File: src/rtl/mbus_tx_arbiter_pkg.sv
// Shared types and helpers for the MBus transmit arbiter and related ring arbiters.
//   arb_state_e : arbiter FSM state encoding
//   arb_res_e   : transfer outcome reported to the owner
//   f_log2      : number of bits needed to hold a value (minimum 1)
//   f_max       : larger of two unsigned values
package mbus_tx_arbiter_pkg;

    typedef enum logic [2:0] {
        ARB_IDLE      = 3'd0,
        ARB_REQUEST   = 3'd1,
        ARB_WAIT_DONE = 3'd2,
        ARB_BACKOFF   = 3'd3,
        ARB_REPORT    = 3'd4
    } arb_state_e;

    typedef enum logic {
        RES_SUCC = 1'b0,
        RES_FAIL = 1'b1
    } arb_res_e;

    // Width of a counter/index that must represent 'value' itself.
    function automatic int unsigned f_log2(input int unsigned value);
        int unsigned w;
        w = 1;
        for (int unsigned i = 1; i < 32; i++) begin
            if ((value >> i) != 0) begin
                w = i + 1;
            end
        end
        return w;
    endfunction

    function automatic int unsigned f_max(input int unsigned a, input int unsigned b);
        return (a > b) ? a : b;
    endfunction

endpackage

File: src/rtl/mbus_rr_pick.sv
// Rotating-priority encoder: returns the first set request bit at or above
// i_ptr, wrapping modulo NUM_REQ. Purely combinational.
//   i_req   : request vector
//   i_ptr   : highest-priority index this round
//   o_valid : at least one request set
//   o_idx   : winning index (0 when o_valid is low)
module mbus_rr_pick #(
    parameter int unsigned NUM_REQ = 4,
    parameter int unsigned IDX_W   = 2
) (
    input  logic [NUM_REQ-1:0] i_req,
    input  logic [IDX_W-1:0]   i_ptr,
    output logic               o_valid,
    output logic [IDX_W-1:0]   o_idx
);

    // Index 'off' positions above 'base', wrapped into 0..NUM_REQ-1.
    function automatic logic [IDX_W-1:0] f_wrap(input logic [IDX_W-1:0] base,
                                               input int unsigned     off);
        int unsigned sum;
        sum = 32'(base) + off;
        if (sum >= NUM_REQ) begin
            sum = sum - NUM_REQ;
        end
        return IDX_W'(sum);
    endfunction

    always_comb begin
        o_valid = 1'b0;
        o_idx   = '0;
        for (int unsigned k = 0; k < NUM_REQ; k++) begin
            if (!o_valid && i_req[f_wrap(i_ptr, k)]) begin
                o_valid = 1'b1;
                o_idx   = f_wrap(i_ptr, k);
            end
        end
    end

endmodule

File: src/rtl/mbus_tx_arbiter.sv
// MBus transmit-path arbiter: shares one transmit engine among NUM_REQ local
// requesters with round-robin grant, bounded retry with backoff after bus
// errors, and a one-cycle DONE/FAIL report to the owner.
// Optional feature macro: MBUS_TX_ARB_WATCHDOG_EN (WAIT_DONE timeout -> FAIL).
//   CLK_IN  : clock, rising edge
//   RESET   : synchronous active-high reset
//   REQ     : per-requester level request
//   GNT     : one-hot owner indication
//   DONE    : one-cycle success pulse to owner
//   FAIL    : one-cycle failure pulse to owner
//   TX_REQ  : level request to the transmit engine
//   TX_SEL  : owner index
//   TX_ACK  : transmitter accepted the request (pulse)
//   TX_SUCC : transfer acknowledged on the bus (pulse)
//   TX_ERR  : arbitration lost / NAK / bus reset (pulse)
//   BUSY    : arbiter not idle
module mbus_tx_arbiter
    import mbus_tx_arbiter_pkg::*;
#(
    parameter int unsigned NUM_REQ        = 4,
    parameter int unsigned MAX_RETRY      = 3,
    parameter int unsigned BACKOFF_CYCLES = 16,
    parameter int unsigned TIMEOUT_CYCLES = 1024
) (
    input  logic                             CLK_IN,
    input  logic                             RESET,
    input  logic [NUM_REQ-1:0]               REQ,
    output logic [NUM_REQ-1:0]               GNT,
    output logic [NUM_REQ-1:0]               DONE,
    output logic [NUM_REQ-1:0]               FAIL,
    output logic                             TX_REQ,
    output logic [f_log2(NUM_REQ-1)-1:0]     TX_SEL,
    input  logic                             TX_ACK,
    input  logic                             TX_SUCC,
    input  logic                             TX_ERR,
    output logic                             BUSY
);

    localparam int unsigned IDX_W   = f_log2(NUM_REQ - 1);
    localparam int unsigned RETRY_W = f_log2(MAX_RETRY);
    localparam int unsigned CNT_W   = f_log2(f_max(BACKOFF_CYCLES, TIMEOUT_CYCLES) - 1);

    arb_state_e           r_state;
    logic [IDX_W-1:0]     r_rr_ptr;
    logic [IDX_W-1:0]     r_owner;
    logic [RETRY_W-1:0]   r_retry;
    logic [CNT_W-1:0]     r_backoff;
    logic [NUM_REQ-1:0]   r_gnt;
    logic [NUM_REQ-1:0]   r_done;
    logic [NUM_REQ-1:0]   r_fail;
    logic                 r_tx_req;
    logic                 r_busy;
`ifdef MBUS_TX_ARB_WATCHDOG_EN
    logic [CNT_W-1:0]     r_wdog;
`endif

    logic                 w_pick_valid;
    logic [IDX_W-1:0]     w_pick_idx;
    logic [IDX_W-1:0]     w_owner_nxt;
    logic                 w_wait_end;
    arb_res_e             w_wait_res;
    logic                 w_retry;

    mbus_rr_pick #(
        .NUM_REQ (NUM_REQ),
        .IDX_W   (IDX_W)
    ) u_rr_pick (
        .i_req   (REQ),
        .i_ptr   (r_rr_ptr),
        .o_valid (w_pick_valid),
        .o_idx   (w_pick_idx)
    );

    // Round-robin pointer moves one past the outgoing owner.
    assign w_owner_nxt = (r_owner == IDX_W'(NUM_REQ - 1)) ? '0 : r_owner + IDX_W'(1);

    // WAIT_DONE outcome; an error outranks a simultaneous success, and real
    // bus events outrank a watchdog expiry in the same cycle.
    always_comb begin
        w_wait_end = 1'b0;
        w_wait_res = RES_SUCC;
        w_retry    = 1'b0;
        if (TX_ERR) begin
            if (r_retry < RETRY_W'(MAX_RETRY)) begin
                w_retry = 1'b1;
            end else begin
                w_wait_end = 1'b1;
                w_wait_res = RES_FAIL;
            end
        end else if (TX_SUCC) begin
            w_wait_end = 1'b1;
        end
`ifdef MBUS_TX_ARB_WATCHDOG_EN
        else if (r_wdog == CNT_W'(TIMEOUT_CYCLES - 1)) begin
            w_wait_end = 1'b1;
            w_wait_res = RES_FAIL;
        end
`endif
    end

    // Arbiter FSM with registered outputs.
    always_ff @(posedge CLK_IN) begin
        if (RESET) begin
            r_state   <= ARB_IDLE;
            r_rr_ptr  <= '0;
            r_owner   <= '0;
            r_retry   <= '0;
            r_backoff <= '0;
            r_gnt     <= '0;
            r_done    <= '0;
            r_fail    <= '0;
            r_tx_req  <= 1'b0;
            r_busy    <= 1'b0;
`ifdef MBUS_TX_ARB_WATCHDOG_EN
            r_wdog    <= '0;
`endif
        end else begin
            r_done <= '0;
            r_fail <= '0;
            case (r_state)
                ARB_IDLE: begin
                    if (w_pick_valid) begin
                        r_owner  <= w_pick_idx;
                        r_gnt    <= NUM_REQ'(1) << w_pick_idx;
                        r_tx_req <= 1'b1;
                        r_retry  <= '0;
                        r_busy   <= 1'b1;
                        r_state  <= ARB_REQUEST;
                    end
                end

                ARB_REQUEST: begin
                    // An accept in the same cycle as a dropped request still wins.
                    if (TX_ACK) begin
                        r_tx_req <= 1'b0;
                        r_state  <= ARB_WAIT_DONE;
`ifdef MBUS_TX_ARB_WATCHDOG_EN
                        r_wdog   <= '0;
`endif
                    end else if (!REQ[r_owner]) begin
                        r_tx_req <= 1'b0;
                        r_gnt    <= '0;
                        r_rr_ptr <= w_owner_nxt;
                        r_busy   <= 1'b0;
                        r_state  <= ARB_IDLE;
                    end
                end

                ARB_WAIT_DONE: begin
                    if (w_wait_end) begin
                        if (w_wait_res == RES_SUCC) begin
                            r_done <= r_gnt;
                        end else begin
                            r_fail <= r_gnt;
                        end
                        r_state <= ARB_REPORT;
                    end else if (w_retry) begin
                        r_retry   <= r_retry + RETRY_W'(1);
                        r_backoff <= CNT_W'(BACKOFF_CYCLES - 1);
                        r_state   <= ARB_BACKOFF;
                    end
`ifdef MBUS_TX_ARB_WATCHDOG_EN
                    else begin
                        r_wdog <= r_wdog + CNT_W'(1);
                    end
`endif
                end

                ARB_BACKOFF: begin
                    if (r_backoff == '0) begin
                        r_tx_req <= 1'b1;
                        r_state  <= ARB_REQUEST;
                    end else begin
                        r_backoff <= r_backoff - CNT_W'(1);
                    end
                end

                ARB_REPORT: begin
                    r_gnt    <= '0;
                    r_rr_ptr <= w_owner_nxt;
                    r_busy   <= 1'b0;
                    r_state  <= ARB_IDLE;
                end

                default: begin
                    r_gnt    <= '0;
                    r_tx_req <= 1'b0;
                    r_busy   <= 1'b0;
                    r_state  <= ARB_IDLE;
                end
            endcase
        end
    end

    assign GNT    = r_gnt;
    assign DONE   = r_done;
    assign FAIL   = r_fail;
    assign TX_REQ = r_tx_req;
    assign TX_SEL = r_owner;
    assign BUSY   = r_busy;

endmodule

File: config.mk
export PLATFORM = asap7
export DESIGN_NAME = mbus_tx_arbiter
export DESIGN_NICKNAME = d
export VERILOG_FILES = /design/src/rtl/mbus_tx_arbiter_pkg.sv /design/src/rtl/mbus_rr_pick.sv /design/src/rtl/mbus_tx_arbiter.sv
export SDC_FILE = /design/constraint.sdc
export NUM_CORES = 1
export LEC_CHECK = 0
export BUFFER_PORTS_ARGS = -buffer_cell BUFx4_ASAP7_75t_R
export CAP_MARGIN = 20
export CORE_MARGIN = 1
export CORE_UTILIZATION = 58
export CORNER = WC
export CTS_BUF_LIST = BUFx16f_ASAP7_75t_R
export CTS_CLUSTER_DIAMETER = 25
export CTS_CLUSTER_SIZE = 25
export DETAILED_ROUTE_END_ITERATION = 16
export PLACE_DENSITY = 0.81
export SYNTH_ARGS = -nofsm -noshare
export SYNTH_HDL_FRONTEND = slang
export SYNTH_SLANG_ARGS = --single-unit
File: constraint.sdc
# times in ps, capacitances in fF
create_clock -name CLK_IN -period 554 [get_ports CLK_IN]
set_input_delay 83.1 -clock CLK_IN [delete_from_list [all_inputs] [get_ports CLK_IN]]
set_output_delay 83.1 -clock CLK_IN [all_outputs]
set_load 1 [all_outputs]
== Yosys cells after proc, flatten, opt, wreduce, memory -nomap -nowiden ==
Index checks and enable logic that the tools add are counted.

* Add/sub/neg operators: 10
* Multiply operators: 0
* Div/mod/pow operators: 0
* Order comparisons: 10
* Eq/ne operators: 14
* Shift operators: 1
* Mux-type cells: 58
* Bitwise operators: 5
* Reductions and logical operators: 22

{| class="wikitable"
|+ Operator list
! kind !! count
|-
| $mux 10 || 3
|-
| $mux 2 || 14
|-
| $mux 1 || 20
|-
| $pmux 10 s2 || 1
|-
| $reduce_and 4->1 || 5
|-
| $mux 3 || 6
|-
| $lt 2x3->1 const B || 5
|-
| $mux 4 || 3
|-
| $ne 2x2->1 const B || 6
|-
| $pmux 3 s4 || 1
|-
| $pmux 4 s3 || 1
|-
| $bmux 1 s2 || 5
|-
| $logic_not 10->1 || 1
|-
| $sub 10x1->10 const B || 1
|-
| $ge 3x3->1 const B || 3
|-
| $pmux 2 s2 || 2
|-
| $reduce_or 4->1 || 2
|-
| $sub 2x1->2 const B || 4
|-
| $add 2x2->3 const B || 2
|-
| $eq 3x2->1 const B || 2
|-
| $ne 3x3->1 const B || 2
|-
| $reduce_bool 2->1 || 3
|-
| $not 1->1 || 5
|-
| $add 2x1->2 const B || 2
|-
| other kinds (16) || 21
|}

* Register bits: 33
* Latch bits: 0
* Bits in writable memories: 0
* Memory bits (read-only): 0
* Bits of input ports: 9
* Output and inout bits: 16
* Memories kept: 0

== Depth between registers and ports, before layout ==
* Depth after elaboration: 17
* Gate-level depth with buffers: 8

== Modules after synthesis ==
A second synthesis with hierarchy kept.

* Cell total of the unflattened synthesis: 216
* Area, all modules: 25.880 um^2

{| class="wikitable"
|+ Modules (own cells, without submodules)
! module !! times used !! cells an instance !! area each (um^2)
|-
| mbus_tx_arbiter || 1 || 202 || 24.626
|-
| mbus_rr_pick || 1 || 14 || 1.254
|}

== Worst setup path before layout ==
No wires, ideal clock.

* Path type: register to register
* From: register r_state[1]
* To: register r_tx_req, in the netlist TX_REQ
* Setup time: 26.9 ps
* Arrival time: 425.1 ps
* Data required time: 527.1 ps
* Slack: 102.0 ps
* Stages on the path, launching flop included: 8
* Period minus slack after synthesis: 452.0 ps
* Cell sequence: DFFHQNx1 > INVx3 > OR3x1 > OR4x1 > OA211x2 > NAND3x1 > OA211x2 > BUFx6f

* Cells in the longest elaborated chain, start to end: 4

{| class="wikitable"
|+ RTL lines
! item !! RTL line !! source
|-
| from (decl) || mbus_tx_arbiter.sv:43 || <nowiki>arb_state_e r_state;</nowiki>
|-
| from (signal assigned) || mbus_tx_arbiter.sv:104 || <nowiki>r_state <= ARB_IDLE;</nowiki>
|-
| from (signal assigned) || mbus_tx_arbiter.sv:128 || <nowiki>r_state <= ARB_REQUEST;</nowiki>
|-
| from (signal assigned) || mbus_tx_arbiter.sv:136 || <nowiki>r_state <= ARB_WAIT_DONE;</nowiki>
|-
| $eq 3x2->1 or $eq 3x3->1 (tied branches) || mbus_tx_arbiter.sv:120 || <nowiki>case (r_state)</nowiki>
|-
| $reduce_or 2->1 (no line) || n/a ||
|-
| $not 1->1 (no line) || n/a ||
|-
| $reduce_and 4->1 (no line) || n/a ||
|-
| to (signal assigned) || mbus_tx_arbiter.sv:125 || <nowiki>r_tx_req <= 1'b1;</nowiki>
|-
| to (signal assigned) || mbus_tx_arbiter.sv:135 || <nowiki>r_tx_req <= 1'b0;</nowiki>
|-
| to (signal assigned) || mbus_tx_arbiter.sv:141 || <nowiki>r_tx_req <= 1'b0;</nowiki>
|-
| to (decl) || mbus_tx_arbiter.sv:51 || <nowiki>logic r_tx_req;</nowiki>
|}

Several ways; a longest one is shown, not always the timed one.
A chain may end at the register's enable or synchronous reset.

== Worst setup path after layout ==
* From: register r_state[2]
* To: register r_tx_req, in the netlist TX_REQ

Same word-level chain as after synthesis.

==> run metrics <==
Core Rows=24; worst slew pin tran=170 ps; post-synthesis sequential area ratio=0.374; Place WS=104 ps; DIE WIDTH=8.66 um; Hold WC Path Type=input port to flop; M2 usage=0.184; synthesized area=~26 um^2; vias per cell=~6.5; GRT Overall Usage=0.0739; most frequent cell after synthesis=INVx1; # Post-CTS Setup Buffers=0; xor/xnor cell area share of the yosys netlist=0.0187; number of top-level pins=25; Max Cap Violations=0; sequential power share=0.330; NetSw=0.0970 mW; grt ovf=0; CP max FO=8; clk_skew=about 2.8 ps; Critical Path Most Common Cell=OA211x2; Final Cell Area=~30 um^2; diode count=0; post-layout minimum cycle time=447 ps; die footprint=75.1 um^2; GP Congestion=around 0.50; die height=8.66 um; router iterations before antenna repair=3; Leak Pwr=roughly 410 nW; final setup TNS=0 ps; Max transition margin=0.469; DP HPWL=314 um; Clock Tree Root=BUFx16f; Synth cell types=31; Core Footprint=about 43 um^2; M3 Use GR=0.129; Slowest Stage Delay on Critical Path=approximately 120 ps; power per cell area=a little under 10000 mW/mm^2; Cell Chain, Critical Path=INVx4, OR3x1, OR4x1, OA211x2, NAND3x1, OA211x2; Detailed Route Iter0 Violations=between 60 and 70; area share of the largest cell type after synthesis=0.374; via count=approximately 1800; DP Area=around 28 um^2; residual DRC count=0; status=finished, final reports clean; peak supply drop=around 0.0026 V; crit start category=flop; top cells by count, synth=INVx1 (38), DFFHQNx1 (33), NAND2x1 (15); Final Hold Fails=0; Async SR Flop Fraction=0; post-synth top area cell=DFFHQNx1; Final Util=0.708; H-tree levels=2; crit path kind=flop to flop; number of synthesized register bits=33; wire length per cell=around 1.5 um; CTS Hold Bufs=0; CTS resizes=0; Worst EP required=588 ps; Worst Setup End Kind=flop; share of cells above drive strength 1=0.328; fmax=2240 MHz; period utilization=0.807; Compound-Gate Fraction of Synth Area=0.218; syn_nets=roughly 220; Syn Area/Cell=around 0.12 um^2; Initial Util=0.603; Setup-failing EPs final=0; area grow syn2layout=17.3%; CTS Buffer Depth=2; Worst Path Buf+Inv=1; PortBufs=24; Clock power frac=0.251; final WL=between 400 and 500 um; first-pass GRT wire length=~730 um; Adder-Cell Fraction of Synth Area=0; Clock transition at path regs=between 10 and 15 ps; synth warn=1; Power Internal=around 0.19 mW; largest family of logic cells by synthesized area=simple AND/OR/NAND/NOR gates; Post-Syn Instances=~210; largest cells by area after synthesis=DFFHQNx1 (37%), INVx1 (6.5%), OA211x2 (6.3%), NAND2x1 (5.1%), OA21x2 (4.8%); final worst setup slack=roughly 110 ps; Synth Flop Type=DFFHQNx1; Switching Share=0.332; # fillers=~220; largest net degree at the start of global routing=19; ANT nets after route=0; vias in the first global route=approximately 1600; GR peak layer=M2; worst skew pair latency=54 ps; Slew Limit Fails=0; nets=240; crit-path leading delay family=simple AND/OR/NAND/NOR gates; simple-gate share of the synthesized area=0.273; combinational share of power=0.419; Data arrival, critical path=~480 ps; unrepaired setup endpoints after global routing=false; TritonCTS Buffers=5; M4 Use GR=0.0249; clk sinks=33; CTS tree=built; Slowest-stage cell, CP=DFFHQNx1
==> sequential cells by signal (all words and copies together) (netlist names) <==
register / count
r_retry: 2
DONE: 4
r_rr_ptr: 2
TX_SEL: 2
BUSY: 1
TX_REQ: 1
GNT: 4
r_backoff: 10
FAIL: 4
r_state: 3
==> power groups by stage <==
stage	clock (mW)	sequential, mW	combinational [mW]
2_1_floorplan	0	0.0937	0.115
3_3_place_gp	0	0.0976	0.121
3_5_place_dp	0	0.0978	0.121
4_1_cts	0.0735	0.0965	0.122
5_1_grt	0.0755	0.0977	0.129
6_report	0.0732	0.0966	0.122
==> worst reg2reg max path, stage by stage, from the launching register on <==
cell and delay, ps:
DFFHQNx1 125, INVx4 27, OR3x1 69, OR4x1 73, OA211x2 66, NAND3x1 23
OA211x2 44
==> cells in the final DEF (no fill, tap or decap), drive strengths merged <==
cell,n
AND5,1
OR2,2
OR3,10
AND3,11
AOI21,6
DFFHQN,33
OA211,14
BUF,29
XOR2,2
AO21,7
AO221,1
NAND3,3
OA21,12
NOR2,11
OAI21,4
AOI22,1
OA222,1
XNOR2,1
OR5,2
AO32,3
OR4,5
AND2,10
INV,43
NAND2,15
AND4,4
AOI211,1
==> layout make-up <==
cell class / count / area (um^2) / area share
multi-input combinational: 127 / 13.1 / 0.435
clock inverter: 3 / 0.175 / 0.00579
tap: 48 / 1.40 / 0.0463
inverter: 40 / 1.82 / 0.0603
clock buffer: 5 / 1.60 / 0.0531
timing repair buffer: 24 / 2.45 / 0.0811
sequential: 33 / 9.62 / 0.319
==> logic make-up after synthesis <==
family | after synthesis
compound gates | 50
xor+xnor | 3
buf+inv | 54
flops | 33
simple gates | 74
==> metrics by stage <==
step | hold WS, ps | cells | total power [mW]
finish | 73.7 | 280 | 0.292
global route | 75.3 | 280 | 0.302
CTS | 73.5 | 280 | 0.292
detailed placement | 89.3 | 272 | 0.219
global placement | 88.2 | 272 | 0.219
floorplan | 86.9 | 214 | 0.208
==> per-layer routing <==
layer / share of wire / vias to the layer above / wire, um
M6: 0 / 0 / 0
M5: 0.031 / 0 / 13
M4: 0.087 / 17 / 36
M2: 0.43 / 939 / 179
M7: 0 / - / 0
M3: 0.45 / 102 / 186
M1: - / 749 / -
==> path summary, 6_finish.rpt <==
kind | to | slack (ps) | startpoint | cells past startpoint
min | r_backoff[7]$_SDFFE_PP0P_ | 74 | RESET | 2
max | TX_REQ$_SDFFE_PP0P_ | 107 | r_state[2]$_SDFFE_PP0P_ | 6
max reg2reg | TX_REQ$_SDFFE_PP0P_ | 107 | r_state[2]$_SDFFE_PP0P_ | 6
min reg2reg | DONE[1]$_SDFF_PP0_ | 88 | GNT[1]$_SDFFE_PP0P_ | 1
No activity file was read; power rests on OpenSTA's default activity.
